**src/rtl/mem_port_arbiter_if.sv**
```systemverilog
// Processor-side and memory-side signals of the shared memory port.
// The arbiter takes the slave view; the surrounding system drives it as master.
interface mem_port_arbiter_if #(
    parameter int WORD_SIZE = 16
);
    logic                 InstrReq;
    logic [WORD_SIZE-1:0] InstrAddr;
    logic                 InstrWaitreq;
    logic [WORD_SIZE-1:0] InstrIn;

    logic                 ReadData;
    logic                 WriteData;
    logic [WORD_SIZE-1:0] DataAddr;
    logic [WORD_SIZE-1:0] DataOut;
    logic                 DataWaitreq;
    logic [WORD_SIZE-1:0] DataIn;

    logic [WORD_SIZE-1:0] MemAddr;
    logic [WORD_SIZE-1:0] MemWriteData;
    logic                 MemRead;
    logic                 MemWrite;
    logic                 MemWaitreq;
    logic [WORD_SIZE-1:0] MemReadData;
    logic                 MemReadValid;

    logic                 ProtoErr;

    modport slave (
        input  InstrReq, InstrAddr,
        input  ReadData, WriteData, DataAddr, DataOut,
        input  MemWaitreq, MemReadData, MemReadValid,
        output InstrWaitreq, InstrIn,
        output DataWaitreq, DataIn,
        output MemAddr, MemWriteData, MemRead, MemWrite,
        output ProtoErr
    );

    modport master (
        output InstrReq, InstrAddr,
        output ReadData, WriteData, DataAddr, DataOut,
        output MemWaitreq, MemReadData, MemReadValid,
        input  InstrWaitreq, InstrIn,
        input  DataWaitreq, DataIn,
        input  MemAddr, MemWriteData, MemRead, MemWrite,
        input  ProtoErr
    );
endinterface

```
**src/rtl/mem_port_arbiter.sv**
```systemverilog
// Shares one single-ported memory between instruction fetch and data access.
// Data wins arbitration; a starvation counter eventually forces fetch through.
module mem_port_arbiter #(
    parameter int WORD_SIZE    = 16,
    parameter int STARVE_LIMIT = 4
) (
    input  logic                Clock,
    input  logic                Reset,
    mem_port_arbiter_if.slave   bus
);
    localparam int SW = $clog2(STARVE_LIMIT + 1);

    typedef logic [WORD_SIZE-1:0] word_t;

    logic          mem_read_q;
    logic          mem_write_q;
    word_t         mem_addr_q;
    word_t         mem_wdata_q;
    logic          slot_src;
    logic          data_issued;
    logic          instr_issued;
    logic [SW-1:0] starve_cnt;
    logic [1:0]    tag_cnt;
    logic          tag0;
    logic          tag1;
    logic          proto_err_q;

    logic slot_free;
    logic rd_accept;
    logic wr_accept;
    logic tag_avail;
    logic tag_pop;
    logic rsp_instr;
    logic rsp_data;
    logic data_req;
    logic data_cand;
    logic instr_cand;
    logic starved;
    logic grant_instr;
    logic grant_data;
    logic data_done;
    logic instr_done;

    assign slot_free = !(mem_read_q || mem_write_q) || !bus.MemWaitreq;
    assign rd_accept = mem_read_q && !bus.MemWaitreq;
    assign wr_accept = mem_write_q && !bus.MemWaitreq;

    // Head of the tag FIFO names the owner of the next read response.
    assign tag_avail = (tag_cnt != 2'd0);
    assign tag_pop   = bus.MemReadValid && tag_avail;
    assign rsp_instr = tag_pop && tag0;
    assign rsp_data  = tag_pop && !tag0;

    assign data_req   = bus.ReadData || bus.WriteData;
    assign data_cand  = data_req && !data_issued;
    assign instr_cand = bus.InstrReq && !instr_issued;
    assign starved    = (starve_cnt == SW'(STARVE_LIMIT));

    assign grant_instr = slot_free && instr_cand
                      && (!data_cand || starved);
    assign grant_data  = slot_free && data_cand && !grant_instr;

    assign data_done  = wr_accept || rsp_data;
    assign instr_done = rsp_instr;

    assign bus.InstrWaitreq = bus.InstrReq && !instr_done;
    assign bus.InstrIn      = rsp_instr ? bus.MemReadData : '0;
    assign bus.DataWaitreq  = data_req && !data_done;
    assign bus.DataIn       = rsp_data ? bus.MemReadData : '0;

    assign bus.MemAddr      = mem_addr_q;
    assign bus.MemWriteData = mem_wdata_q;
    assign bus.MemRead      = mem_read_q;
    assign bus.MemWrite     = mem_write_q;
    assign bus.ProtoErr     = proto_err_q;

    // Command slot: held while the memory stalls, reloaded on a grant.
    always_ff @(posedge Clock or posedge Reset) begin
        if (Reset) begin
            mem_read_q  <= 1'b0;
            mem_write_q <= 1'b0;
            mem_addr_q  <= '0;
            mem_wdata_q <= '0;
            slot_src    <= 1'b0;
        end else if (slot_free) begin
            mem_read_q  <= grant_instr || (grant_data && !bus.WriteData);
            mem_write_q <= grant_data && bus.WriteData;
            unique case (1'b1)
                grant_instr: begin
                    mem_addr_q <= bus.InstrAddr;
                    slot_src   <= 1'b1;
                end
                grant_data: begin
                    mem_addr_q  <= bus.DataAddr;
                    mem_wdata_q <= bus.DataOut;
                    slot_src    <= 1'b0;
                end
                default: ;
            endcase
        end
    end

    always_ff @(posedge Clock or posedge Reset) begin
        if (Reset) begin
            instr_issued <= 1'b0;
            data_issued  <= 1'b0;
            starve_cnt   <= '0;
            proto_err_q  <= 1'b0;
        end else begin
            proto_err_q <= bus.MemReadValid && !tag_avail;

            if (grant_instr)
                instr_issued <= 1'b1;
            else if (instr_done)
                instr_issued <= 1'b0;

            if (grant_data)
                data_issued <= 1'b1;
            else if (data_done)
                data_issued <= 1'b0;

            if (grant_instr)
                starve_cnt <= '0;
            else if (grant_data && instr_cand && !starved)
                starve_cnt <= starve_cnt + SW'(1);
        end
    end

    // Two-entry tag FIFO; tag0 is the head. One read per source bounds it.
    always_ff @(posedge Clock or posedge Reset) begin
        if (Reset) begin
            tag_cnt <= 2'd0;
            tag0    <= 1'b0;
            tag1    <= 1'b0;
        end else begin
            unique case ({rd_accept, tag_pop})
                2'b10: begin
                    if (tag_cnt == 2'd0)
                        tag0 <= slot_src;
                    else
                        tag1 <= slot_src;
                    tag_cnt <= tag_cnt + 2'd1;
                end
                2'b01: begin
                    tag0    <= tag1;
                    tag_cnt <= tag_cnt - 2'd1;
                end
                2'b11: begin
                    if (tag_cnt == 2'd1) begin
                        tag0 <= slot_src;
                    end else begin
                        tag0 <= tag1;
                        tag1 <= slot_src;
                    end
                end
                default: ;
            endcase
        end
    end
endmodule

```
**src/flat_wrapper.sv**
```systemverilog
// flat-port wrapper written by rule: the top's interface ports become plain ports
module mem_port_arbiter_flat 
#(
    parameter int WORD_SIZE    = 16,
    parameter int STARVE_LIMIT = 4
)
  (Clock, Reset, bus_InstrReq, bus_InstrAddr, bus_ReadData, bus_WriteData, bus_DataAddr, bus_DataOut, bus_MemWaitreq, bus_MemReadData, bus_MemReadValid, bus_InstrWaitreq, bus_InstrIn, bus_DataWaitreq, bus_DataIn, bus_MemAddr, bus_MemWriteData, bus_MemRead, bus_MemWrite, bus_ProtoErr);
  mem_port_arbiter_if #(.WORD_SIZE(WORD_SIZE)) bus_i ();
  input  logic Clock;
  input  logic Reset;
  input wire logic [$bits(bus_i.InstrReq)-1:0] bus_InstrReq;
  input wire logic [$bits(bus_i.InstrAddr)-1:0] bus_InstrAddr;
  input wire logic [$bits(bus_i.ReadData)-1:0] bus_ReadData;
  input wire logic [$bits(bus_i.WriteData)-1:0] bus_WriteData;
  input wire logic [$bits(bus_i.DataAddr)-1:0] bus_DataAddr;
  input wire logic [$bits(bus_i.DataOut)-1:0] bus_DataOut;
  input wire logic [$bits(bus_i.MemWaitreq)-1:0] bus_MemWaitreq;
  input wire logic [$bits(bus_i.MemReadData)-1:0] bus_MemReadData;
  input wire logic [$bits(bus_i.MemReadValid)-1:0] bus_MemReadValid;
  output wire logic [$bits(bus_i.InstrWaitreq)-1:0] bus_InstrWaitreq;
  output wire logic [$bits(bus_i.InstrIn)-1:0] bus_InstrIn;
  output wire logic [$bits(bus_i.DataWaitreq)-1:0] bus_DataWaitreq;
  output wire logic [$bits(bus_i.DataIn)-1:0] bus_DataIn;
  output wire logic [$bits(bus_i.MemAddr)-1:0] bus_MemAddr;
  output wire logic [$bits(bus_i.MemWriteData)-1:0] bus_MemWriteData;
  output wire logic [$bits(bus_i.MemRead)-1:0] bus_MemRead;
  output wire logic [$bits(bus_i.MemWrite)-1:0] bus_MemWrite;
  output wire logic [$bits(bus_i.ProtoErr)-1:0] bus_ProtoErr;
  assign bus_i.InstrReq = bus_InstrReq;
  assign bus_i.InstrAddr = bus_InstrAddr;
  assign bus_i.ReadData = bus_ReadData;
  assign bus_i.WriteData = bus_WriteData;
  assign bus_i.DataAddr = bus_DataAddr;
  assign bus_i.DataOut = bus_DataOut;
  assign bus_i.MemWaitreq = bus_MemWaitreq;
  assign bus_i.MemReadData = bus_MemReadData;
  assign bus_i.MemReadValid = bus_MemReadValid;
  assign bus_InstrWaitreq = bus_i.InstrWaitreq;
  assign bus_InstrIn = bus_i.InstrIn;
  assign bus_DataWaitreq = bus_i.DataWaitreq;
  assign bus_DataIn = bus_i.DataIn;
  assign bus_MemAddr = bus_i.MemAddr;
  assign bus_MemWriteData = bus_i.MemWriteData;
  assign bus_MemRead = bus_i.MemRead;
  assign bus_MemWrite = bus_i.MemWrite;
  assign bus_ProtoErr = bus_i.ProtoErr;
  mem_port_arbiter #(.WORD_SIZE(WORD_SIZE), .STARVE_LIMIT(STARVE_LIMIT)) u_core (.Clock(Clock), .Reset(Reset), .bus(bus_i));
endmodule
```
**config.mk**
```make
export PLATFORM = ihp-sg13g2
export DESIGN_NAME = mem_port_arbiter_flat
export DESIGN_NICKNAME = d
export VERILOG_FILES = /design/src/rtl/mem_port_arbiter_if.sv /design/src/rtl/mem_port_arbiter.sv /design/src/flat_wrapper.sv
export SDC_FILE = /design/constraint.sdc
export NUM_CORES = 1
export LEC_CHECK = 0
export BUFFER_PORTS_ARGS = -buffer_cell sg13g2_buf_1
export CAP_MARGIN = 20
export CORE_MARGIN = 25
export CORE_UTILIZATION = 40
export DETAILED_ROUTE_END_ITERATION = 12
export PLACE_DENSITY = 0.7
export SLEW_MARGIN = 20
export SYNTH_ARGS = -nofsm -noshare
export SYNTH_HDL_FRONTEND = slang
export SYNTH_SLANG_ARGS = --single-unit
```
**constraint.sdc**
```tcl
create_clock -name Clock -period 2.35 [get_ports Clock]
set_input_delay 0.47 -clock Clock [delete_from_list [all_inputs] [get_ports Clock]]
set_output_delay 0.47 -clock Clock [all_outputs]
set_load 0.01 [all_outputs]
```
Word level (Yosys, flattened, before mapping)
Cells that the tools add are included.

$add $sub $neg: 3. Equality and inequality tests: 8. Multiplexer cells: 17. Reductions and logical operators: 49.

Operators with widths (count): 16-bit 2-to-1 mux (2); 16-bit case mux with 2 select lines (1); 1-bit logical AND (18); 2-bit nonzero test (7); 1-bit zero test (12); 1-bit 2-to-1 mux (8); 1-bit logical OR (6); 3-bit 2-to-1 mux (2); 2-bit AND reduction (3); 2-bit by 1-bit == test with 1-bit output, second input constant (2); 2-bit == test, second input constant (2); 2-bit inequality test, second input constant (2); 1-bit case mux with 2 select lines (2); 2-bit case mux with 2 select lines (1); 3-bit by 1-bit adder with 3-bit output, second input constant (1); 3-bit == test, second input constant (1); 1-bit case mux with 3 select lines (1); 3-bit AND reduction (1); 3-bit nonzero test (1); 2-bit by 1-bit adder with 2-bit output, second input constant (1); 2-bit zero test (1); 2-bit by 1-bit inequality test with 1-bit output, second input constant (1); 2-bit by 1-bit subtractor with 2-bit output, second input constant (1).

Flip-flop bits (word level): 45. Bits of input ports: 71. Output and inout port bits: 69. Logic and storage cells: 89.

Depth between registers and ports, before layout
Gate-level depths: netlist of the first run.

Depth in word-level cells: 11. Mapped depth: 6. Gate-level depth less buffers: 4.

Least setup slack after synthesis of the first run
OpenSTA, ideal clock, no wires.

Path kind: input-to-output. Start: input port bus_MemReadValid. End: output port bus_DataIn[10]. Arrival time: 971 ps. Data required time: 1880 ps. Setup slack: 909 ps. Stages: 4. Path buffers: 1. Path through: o21ai_1 -> nor2_2 -> buf_1 -> and2_1.

Word-level cells in the longest chain between the ends: 3.

RTL lines: from (decl) (line flat_wrapper.sv:19) `input wire logic [$bits(bus_i.MemReadValid)-1:0] bus_MemReadValid;`; 1-bit logical AND (line mem_port_arbiter.sv:50) `assign tag_pop = bus.MemReadValid && tag_avail;`; 1-bit logical AND (line mem_port_arbiter.sv:52) `assign rsp_data = tag_pop && !tag0;`; 16-bit 2-to-1 mux (line mem_port_arbiter.sv:69) `assign bus.DataIn = rsp_data ? bus.MemReadData : '0;`; to (decl) (line flat_wrapper.sv:23) `output wire logic [$bits(bus_i.DataIn)-1:0] bus_DataIn;`.

No other way between the ends.

Worst setup path after layout of the first run
Same ends and word-level chain as after synthesis.

==> metrics.md, run 1 <==
| Metric | Value |
|---|---|
| Status | finished, final reports clean |
| Congestion Overflow GR | 0 |
| Mean post-synth cell area | 17.6 sq um |
| Layout fillers | 614 |
| WL Metal2 | slightly below 6000 microns |
| Antenna Cells | 0 |
| Pwr per Cell Area | between 500 and 600 mW/mm^2 |
| Tapcell Cnt | 0 |
| Core area | 0.00995 sq mm |
| CP endpoint kind | output port |
| WP buf/inv | 4 |
| Metal4 Wirelength | 170 microns |
| Clk network pwr share | 10.5% |
| Launching element type of the critical path | primary input |
| Power Internal | 2.10 mW |
| Most common cell after layout, fill and taps aside | buf_1 |
| Worst-Margin Slew | between 300 and 400 ps |
| RR Endpoint | u_core.bus.MemAddr[1] |
| Syn Std Cell Area | approximately 0.0042 sq mm |
| Post-route minimum period | between 1500 and 2000 ps |
| DRT Pass-1 Iters | 4 |
| CTS tree | built |
| Area growth, synth to finish | 27.0% |
| Setup_tns | 0 ps |
| Max-fanout violation count | 0 |
| Largest net degree at the start of global routing | 9 |
| Peak Freq | roughly 550 MHz |
| Post-synthesis sequential area ratio | 53.0% |
| Critical-path top delay cell | buf_1 |
| Sw Share | about a quarter |
| Vias in the first global route | roughly 2200 |
| First-pass GRT wire length | ~16000 microns |
| Std cell rows | 26 |
| Final setup fails | 0 |
| Hold_buf cts | 0 |
| Commonest cells after routing, fill and taps aside | buf_1, dfrbpq_1, inv_1 |
| Leak | about 310 nW |
| Switching Power | between 0.7 and 0.8 mW |
| CP endpoint | bus_DataIn[10] |
| Flops & latches, synth | between 40 and 50 |
| Final worst-path cycle share | between 70 and 80% |
| H-tree level count | 3 |
| Yosys cell types | 25 |
| Die area | approximately 0.023 sq mm |
| Metal3 Wirelength | between 4000 and 5000 microns |
| Tot GR Track Use | 6.24% |
| Cell count along the critical path | 7 |
| Buffers on Ports | around 140 |
| Reg power frac | ~58% |
| Post_cts resized | 0 |
| Top delay family on crit path | buffers and inverters |
| Share of cells above drive strength 1 | under 10% |
| Power consumption | roughly 2.9 mW |
| Reg2Reg Depth | 6 |
| Die height | ~150 microns |
| Max-slew violations | 0 |
| Clock sinks | 45 |
| Reg2Reg Launch Point | u_core.starve_cnt[0] |
| Syn Inst Count | around 240 |
| Unrepaired setup endpoints after global routing | no |
| CTS max path bufs | 2 |
| Worst EP arrival | between 1000 and 1500 ps |
| Post-CTS Setup Repair Bufs | 0 |
| DR iter-0 viols | 105 |
| Insertion delay of the later-clocked pin in the worst-skew pair | between 200 and 250 ps |
| CTS Buf Count | 9 |
| # IOs | 140 |
| Vias post-DR | slightly above 2000 |
| Worst min path class | reg2reg |
| Initial Util | a little over two fifths |
| Most used cell, CP | buf_1 |
| Post-route worst setup slack | around 540 ps |
| Hold_ws | roughly 300 ps |
| Crit Path Category | in2out |
| Worst setup path startpoint | bus_MemReadValid |
| VDD IR max | 0.00635 V |
| Post-DRT Antenna Nets | 0 |
| Clock Skews | 3.95 ps |
| Clock transition at the registers of the reported paths | about 40 ps |
| Routed WL | 10500 microns |
| Nets@finish | around 470 |
| Worst-path cell chain | buf_1, o21ai_1, nor2_2, buf_1, buf_1, and2_1, buf_1 |
| Antenna violations before repair | 0 |
| Worst path required time | 1880 ps |
| Post-Syn Nets | 307 |
| Slew HR | ~86% |
| Max_cap viols | 0 |
| Worst Path Max Fanout | 8 |
| Routed WL per cell | between 20 and 30 microns |
| Critical path's largest stage delay | between 150 and 200 ps |
| R2R setup slack | ~940 ps |
| Global placer's final weighted congestion | 0.537 |
| Via density | roughly 5.2 |
| # DRC | 0 |
| DPL Wire Length | 9080 microns |
| Chip width | between 150 and 200 microns |
| Final Hold Vio Count | 0 |
| YS warnings | 1 |
| Logic pwr share | between 30% and 40% |
| Place WS | ~540 ps |
| Root Driver | buf_4 |
==> flip-flops by register name (all words and copies together), names as in the netlist <==
register,cells
u_core.data_issued,1
u_core.bus.MemAddr,16
u_core.starve_cnt,3
u_core.instr_issued,1
u_core.slot_src,1
u_core.tag_cnt,2
u_core.bus.ProtoErr,1
u_core.tag0,1
u_core.bus.MemWriteData,16
u_core.bus.MemRead,1
u_core.bus.MemWrite,1
u_core.tag1,1
==> area by class of cell <==
class	count	area [sq um]	share of cell area, %
clock buffer	9	131	2.48
clock inverter	3	16.3	0.309
inverter	38	207	3.92
multi-input combinational	141	1540	29.1
sequential	45	2200	41.8
timing repair buffer	163	1180	22.4
==> Yosys cell counts, drive strengths merged <==
cell type	count	area (sq um)
nand2	6	43.5
and3	1	12.7
or2	1	9.07
nand3	4	36.3
o21ai	12	109
nor3	18	163
nor2	11	87.1
a21o	4	50.8
and2	33	299
mux2	17	308
xnor2	1	14.5
a22oi	4	43.4
inv	38	207
a221oi	17	247
buf	12	209
nor2b	6	58.1
dfrbpq	45	2200
a21oi	2	18.1
nand2b	4	36.3
==> per-stage QoR <==
step                cells  instance area, sq um  utilization [%]
CTS                   399                  5280             53.0
finish                399                  5280             53.0
detailed placement    387                  5130             51.5
global route          399                  5280             53.0
global placement      387                  5130             51.5
floorplan             236                  4160                -
==> kinds of logic (layout without fill, tap and decap cells) <==
family	count (synthesis)	count (layout)	synth area share, %
buffers and inverters	50	213	10.0
AND/OR/NAND/NOR	84	84	17.9
flip-flops	45	45	53.0
multiplexers	17	17	7.42
AO/OA/AOI/OAI	39	39	11.3
XOR/XNOR	1	1	0.349
==> power groups by stage <==
| stage | Clock [mW] | Combinational, mW | Sequential (mW) |
|---|---|---|---|
| global route | 0.350 | 1.03 | 1.68 |
| detailed placement | 0 | 0.931 | 1.67 |
| global placement | 0 | 0.919 | 1.66 |
| finish | 0.301 | 0.908 | 1.65 |
| CTS | 0.316 | 0.933 | 1.66 |
| floorplan | 0 | 0.598 | 1.70 |
==> routing by layer <==
layer | vias to the layer above | part of all wire, % | track usage [%]
Metal1 | 1150 | - | -
Metal2 | 896 | 56 | 16.1
Metal3 | 28 | 43 | 9.60
Metal4 | 0 | 1.6 | 0
Metal5 | - | 0 | 0
==> worst min-delay path by stage <==
stage,start,cells past startpoint,endpoint
3_3_place_gp,u_core.bus.MemAddr[1],2,u_core.bus.MemAddr[1]
2_1_floorplan,u_core.instr_issued,2,u_core.instr_issued
5_1_grt,u_core.bus.MemAddr[2],2,u_core.bus.MemAddr[2]
4_1_cts,u_core.bus.MemAddr[3],2,u_core.bus.MemAddr[3]
3_5_place_dp,u_core.bus.MemAddr[3],2,u_core.bus.MemAddr[3]
6_report,u_core.bus.MemAddr[3],2,u_core.bus.MemAddr[3]
==> tightest hold or removal path: stages (launching register included) <==
cell	delay [ps]
dfrbpq_1	180
inv_1	30
a221oi_1	60
(Power assumes the default switching activity.)
==> inputs of run 2 (changes only) <==
==> constraint.sdc (replaced) <==
create_clock -name Clock -period 1.8 [get_ports Clock]
set_input_delay 0.36 -clock Clock [delete_from_list [all_inputs] [get_ports Clock]]
set_output_delay 0.36 -clock Clock [all_outputs]
set_load 0.01 [all_outputs]
==> run 2 against run 1 <==
  * Clock power rose by 34%
  * Worst setup slack lost 240 ps
  * Core utilization is 0.40 points higher
  * Clock skew grew 0.89 ps
  * Sequential cell count did not move
  * Die area unchanged
  * Total power grew 32%
  * Sequential power grew 31%
  * Critical endpoint is now bus_DataIn[14]
  * Largest cell class unchanged
  * Largest power group unchanged
  * Highest routed layer unchanged
==> metrics.md, run 2 (synthesis gave the netlist of run 1 again) <==
| Metric | Value |
|---|---|
| Status | finished, final reports clean (unchanged) |
| Area growth, synth to finish | 27.9% (was 27.0%) |
| Max-slew violations | 0 (unchanged) |
| Std cell rows | 26 (unchanged) |
| Post-DRT Antenna Nets | 0 (unchanged) |
| Final Core Density | 53.4% (was 53.0%) |
| Share of cells above drive strength 1 | 3.98% (was 3.01%) |
| Antenna Cells | 0 (unchanged) |
| Commonest cells after routing, fill and taps aside | buf_1, dfrbpq_1, inv_1 (unchanged) |
| CP endpoint kind | output port (unchanged) |
| Clock transition at the registers of the reported paths | 50 ps (was 40 ps) |
| Layout fillers | 594 (was 614) |
| Pwr per Cell Area | 709 mW/mm^2 (was 542 mW/mm^2) |
| Unrepaired setup endpoints after global routing | no (unchanged) |
| Routed WL per cell | 26.1 microns (was 26.3 microns) |
| Global placer's final weighted congestion | 0.538 (was 0.537) |
| Crit Path Category | reg2out (was in2out) |
| Final Hold Vio Count | 0 (unchanged) |
| Launching element type of the critical path | register (was primary input) |
| Placed cell count | 390 (was 387) |
| Chip width | 152 microns (unchanged) |
| # IOs | 140 (unchanged) |
| Metal3 Wirelength | 4470 microns (about the same) |
| Final instance area | 0.00532 sq mm (was 0.00528 sq mm) |
| Congestion Overflow GR | 0 (unchanged) |
| Placed inst area | 0.00517 sq mm (was 0.00513 sq mm) |
| DR iter-0 viols | 90 (was 105) |
| Initial Util | 41.8% (unchanged) |
| # DRC | 0 (unchanged) |
| H-tree level count | 3 (unchanged) |
| WHS Path Cells | 3 (was 2) |
| Routed WL | 10500 microns (about the same) |
| CTS max path bufs | 2 (unchanged) |
| Die area | 0.0231 sq mm (unchanged) |
| Setup_tns | 0 ps (unchanged) |
| WL Metal2 | 5890 microns (was 5840 microns) |
| Die height | 152 microns (unchanged) |
| Clock Skews | 4.84 ps (was 3.95 ps) |
| Slew HR | 82.2% (was 85.9%) |
| Hold Crit Start | bus_DataAddr[5] (was u_core.bus.MemAddr[3]) |
| CTS tree | built (unchanged) |
| Post-route minimum period | roughly 1500 ps |
| Vias in the first global route | 2225 (was 2234) |
| Worst-Margin Slew | 447 ps (was 354 ps) |
| Nets@finish | 472 (was 469) |
| VDD IR max | 0.00514 V (was 0.00635 V) |
| Worst EP arrival | 1130 ps (was 1340 ps) |
| Largest net degree at the start of global routing | 9 (unchanged) |
| Insertion delay of the later-clocked pin in the worst-skew pair | 230 ps (was 220 ps) |
| Root Driver | buf_4 (unchanged) |
| Most common cell after layout, fill and taps aside | buf_1 (unchanged) |
| Worst Path Max Fanout | 8 (unchanged) |
| Worst path required time | 1440 ps (was 1880 ps) |
| R2R setup slack | 440 ps (was 940 ps) |
| Tapcell Cnt | 0 (unchanged) |
| DRT Pass-1 Iters | 4 (unchanged) |
| Core area | 0.00995 sq mm (unchanged) |
| Post-CTS Setup Repair Bufs | 0 (unchanged) |
| Final worst-path cycle share | slightly above 80% |
| Tot GR Track Use | 6.28% (was 6.24%) |
| DPL Wire Length | 9080 microns (about the same) |
| Worst min path class | in2reg (was reg2reg) |
| Metal4 Wirelength | 134 microns (was 170 microns) |
| Final setup fails | 0 (unchanged) |
| Min-Delay Endpoint | u_core.bus.MemAddr[5] (was u_core.bus.MemAddr[3]) |
| Reg2Reg Depth | 4 (was 6) |
| Leak | 309 nW (was 308 nW) |
| Hold_buf cts | 0 (unchanged) |
| CTS Buf Count | 9 (unchanged) |
| Clock sinks | 45 (unchanged) |
| Buffers on Ports | 139 (unchanged) |
| Antenna violations before repair | 0 (unchanged) |
| Post_cts resized | 0 (unchanged) |
| Max-fanout violation count | 0 (unchanged) |
| Peak Freq | ~670 MHz |
| RR Endpoint | u_core.bus.MemWriteData[13] (was u_core.bus.MemAddr[1]) |
| Max_cap viols | 0 (unchanged) |
| Via density | 5.20 (about the same) |
| First-pass GRT wire length | 16000 microns (was 15900 microns) |
| Reg2Reg Launch Point | u_core.bus.MemWrite (was u_core.starve_cnt[0]) |
| Fin cells | 402 (was 399) |
| Vias post-DR | 2089 (was 2074) |
[run 2: critical path: stages (launching register included)]
cell and delay [ps]:
dfrbpq_1 270, o21ai_1 160, nor2_2 100, buf_1 150, and2_1 110, buf_1 100
[run 2: area by class of cell]
class | count | area, sq um | area share, %
repair buffers | 166 | 1220 | 23.0
multi-input cells | 141 | 1540 | 28.9
flip-flops and latches | 45 | 2200 | 41.5
clock buffers | 9 | 131 | 2.46
inverters | 38 | 207 | 3.89
clock inverters | 3 | 16.3 | 0.307
[run 2: worst max-delay path by stage]
stage          depth (start not counted)  slack (ps)               from                     endpoint
4_1_cts                                5         290  u_core.tag_cnt[1]               bus_InstrIn[4]
5_1_grt                                5         170  u_core.tag_cnt[1]               bus_InstrIn[4]
2_1_floorplan                          1         450              Reset        u_core.bus.MemAddr[0]
3_5_place_dp                           5         260     bus_MemWaitreq  u_core.bus.MemWriteData[13]
3_3_place_gp                           6         330      bus_WriteData   u_core.bus.MemWriteData[9]
6_report                               5         310  u_core.tag_cnt[1]               bus_DataIn[14]
[run 2: power breakdown]
group | switching (mW) | total [mW] | internal, mW
registers | 0.168 | 2.16 | 1.99
clock network | 0.215 | 0.404 | 0.188
logic | 0.634 | 1.21 | 0.579
[run 2: stage by stage]
step           worst slack, ps  hold WS (ps)  power, mW
2_1_floorplan              447           280       3.00
3_3_place_gp               334           288       3.39
3_5_place_dp               264           293       3.42
4_1_cts                    293           279       3.82
5_1_grt                    169           270       4.04
6_report                   306           294       3.77
[run 2: per-layer routing]
layer   up-vias  GRT usage, %  part of all wire, %
Metal4        0             0                  1.3
Metal5        -             0                    0
Metal3       23          9.95                   43
Metal1     1160             -                    -
Metal2      906          15.8                   56
==> inputs of run 3 (changes only) <==
==> constraint.sdc (replaced) <==
create_clock -name Clock -period 1.42 [get_ports Clock]
set_input_delay 0.284 -clock Clock [delete_from_list [all_inputs] [get_ports Clock]]
set_output_delay 0.284 -clock Clock [all_outputs]
set_load 0.01 [all_outputs]
==> run 3 against run 2 <==
  * Worst setup slack got worse by 200 ps
  * Cell area increased by 1.8%
  * Sequential cell count unchanged
  * Combinational power grew 31%
  * Hold slack worse by 65 ps
  * Core utilization increased by 0.95 points
  * Die area unchanged
  * Via count stayed put
==> metrics.md, run 3 (synthesis gave the netlist of run 1 again) <==
| Metric | Value |
|---|---|
| Die height | 152 microns (unchanged) |
| Buffers on Ports | 139 (unchanged) |
| Antenna violations before repair | 0 (unchanged) |
| Via density | 5.12 (was 5.20) |
| CTS max path bufs | 2 (unchanged) |
| Largest net degree at the start of global routing | 9 (unchanged) |
| Max_cap viols | 0 (unchanged) |
| DRT Pass-1 Iters | 4 (unchanged) |
| Routed WL per cell | 25.7 microns (was 26.1 microns) |
| Peak Freq | 760 MHz |
| Layout fillers | 570 (was 594) |
| Place WS | 102 ps (was 264 ps) |
| Final Hold Vio Count | 0 (unchanged) |
| Die area | 0.0231 sq mm (unchanged) |
| Most common cell after layout, fill and taps aside | buf_1 (unchanged) |
| Post-route worst setup slack | 104 ps (was 306 ps) |
| Nets@finish | 478 (was 472) |
| Most used cell, CP | buf_2 (was buf_1) |
| Hold_ws | 230 ps (was 294 ps) |
| Worst Path Max Fanout | 7 (was 8) |
| Slew HR | 89.0% (was 82.2%) |
| Routed WL | 10500 microns (about the same) |
| Power consumption | 4.84 mW (was 3.77 mW) |
| Clk network pwr share | 10.5% (was 10.7%) |
| Clock sinks | 45 (unchanged) |
| Post-DRT Antenna Nets | 0 (unchanged) |
| CTS tree | built (unchanged) |
| Initial Util | 41.8% (unchanged) |
| # DRC | 0 (unchanged) |
| DPL Wire Length | 9070 microns (was 9080 microns) |
| Power Internal | 3.54 mW (was 2.76 mW) |
| Post-route minimum period | 1320 ps |
| WHS Path Cells | 3 (unchanged) |
| CTS Buf Count | 9 (unchanged) |
| CP endpoint kind | output port (unchanged) |
| Core area | 0.00995 sq mm (unchanged) |
| Final worst-path cycle share | 92.7% |
| Insertion delay of the later-clocked pin in the worst-skew pair | 220 ps (was 230 ps) |
| Critical path's largest stage delay | 210 ps (was 270 ps) |
| Worst-Margin Slew | 277 ps (was 447 ps) |
| Setup_tns | 0 ps (unchanged) |
| Root Driver | buf_4 (unchanged) |
| # IOs | 140 (unchanged) |
| Tapcell Cnt | 0 (unchanged) |
| Commonest cells after routing, fill and taps aside | buf_1, dfrbpq_1, inv_1 (unchanged) |
| VDD IR max | 0.00989 V (was 0.00514 V) |
| Status | finished, final reports clean (unchanged) |
| Launching element type of the critical path | register (unchanged) |
| H-tree level count | 3 (unchanged) |
| Leak | 309 nW (about the same) |
| Pwr per Cell Area | 895 mW/mm^2 (was 709 mW/mm^2) |
| Max-slew violations | 0 (unchanged) |
| Reg power frac | 56.6% (was 57.2%) |
| Switching Power | 1.30 mW (was 1.02 mW) |
| Final setup fails | 0 (unchanged) |
| Congestion Overflow GR | 0 (unchanged) |
| Vias post-DR | 2089 (unchanged) |
| First-pass GRT wire length | 15400 microns (was 16000 microns) |
| Sw Share | 26.9% (about the same) |
| DR iter-0 viols | 82 (was 90) |
| Global placer's final weighted congestion | 0.536 (was 0.538) |
| Crit Path Category | reg2out (unchanged) |
| Antenna Cells | 0 (unchanged) |
| Area growth, synth to finish | 30.2% (was 27.9%) |
| Clock transition at the registers of the reported paths | 50 ps (about the same) |
| Worst min path class | in2reg (unchanged) |
| Vias in the first global route | 2214 (was 2225) |
| Share of cells above drive strength 1 | 6.86% (was 3.98%) |
| Chip width | 152 microns (unchanged) |
| Max-fanout violation count | 0 (unchanged) |
| Worst EP arrival | 1030 ps (was 1130 ps) |
| Unrepaired setup endpoints after global routing | no (unchanged) |
| Worst-path cell chain | o21ai_1, buf_2, nor2_2, buf_2, and2_1, buf_1 (was o21ai_1, nor2_2, buf_1, and2_1, buf_1) |
| Reg2Reg Depth | 4 (unchanged) |
| Tot GR Track Use | 6.04% (was 6.28%) |
| Std cell rows | 26 (unchanged) |
| Logic pwr share | 32.8% (was 32.1%) |
| Worst path required time | 1140 ps (was 1440 ps) |
| Critical-path top delay cell | dfrbpq_2 (was dfrbpq_1) |
| Clock Skews | 6.89 ps (was 4.84 ps) |
-- run 3: cell count changes in the layout (fill, tap and decap cells not counted) --
cell      previous run  this run
buf_8                0         2
dfrbpq_2             0         2
nor2b_1              5         4
nor2b_2              1         2
buf_2                2         9
dfrbpq_1            45        43
buf_4               11        10
a21oi_1              2         1
a21oi_2              0         1
buf_1              162       160
-- run 3: worst paths after layout --
path	start	end	slack, ps
setup / recovery	u_core.tag_cnt[1]	bus_DataIn[0]	100
hold / removal	bus_DataAddr[4]	u_core.bus.MemAddr[4]	230
setup reg to reg	u_core.bus.MemWrite	u_core.bus.MemWriteData[6]	180
hold reg to reg	u_core.bus.MemAddr[14]	u_core.bus.MemAddr[14]	310
max in group asynchronous	Reset	u_core.bus.MemRead	690
min in group asynchronous	Reset	u_core.bus.MemWriteData[12]	300
-- run 3: layout make-up --
cell class / count / area, sq um / share of cell area (%)
clock buffers: 9 / 131 / 2.41
flip-flops and latches: 45 / 2210 / 40.8
inverters: 38 / 207 / 3.82
repair buffers: 172 / 1300 / 24.1
clock inverters: 3 / 16.3 / 0.302
multi-input cells: 141 / 1550 / 28.6
-- run 3: through the flow --
stage,util (%),area (sq um),cells
after global placement,52.3,5200,391
final,54.4,5410,408
after detailed placement,52.3,5200,391
after global routing,54.4,5410,408
after floorplan,-,4160,236
after CTS,53.9,5360,404
-- run 3: what timing repair did --
action / CTS / global route
setup buffers: 1 / 4
pin swaps: 1 / 2
endpoints found under the setup margin: 16 / 32
hold buffers: 0 / 0
gates cloned: 0 / 0
gates resized for setup: 2 / 6
-- run 3: power by group through the flow --
| stage | clock network, mW | logic, mW | registers (mW) |
|---|---|---|---|
| floorplan | 0 | 0.989 | 2.82 |
| global placement | 0 | 1.56 | 2.76 |
| detailed placement | 0 | 1.60 | 2.76 |
| CTS | 0.527 | 1.60 | 2.75 |
| global route | 0.577 | 1.78 | 2.81 |
| finish | 0.511 | 1.59 | 2.74 |
-- run 3: routing by layer --
metal   wire length, microns  global-route usage (%)
Metal5                     0                       0
Metal4                    39                       0
Metal3                  4530                    9.60
Metal2                  5930                    15.2
-- run 3: worst max-delay path: cells and delay by family, from the launching register on --
family	cells	cell delay (ps)
AOI/OAI and AO/OA	1	70
buffers and inverters	3	340
DFF	1	210
and+or+nand+nor	2	200
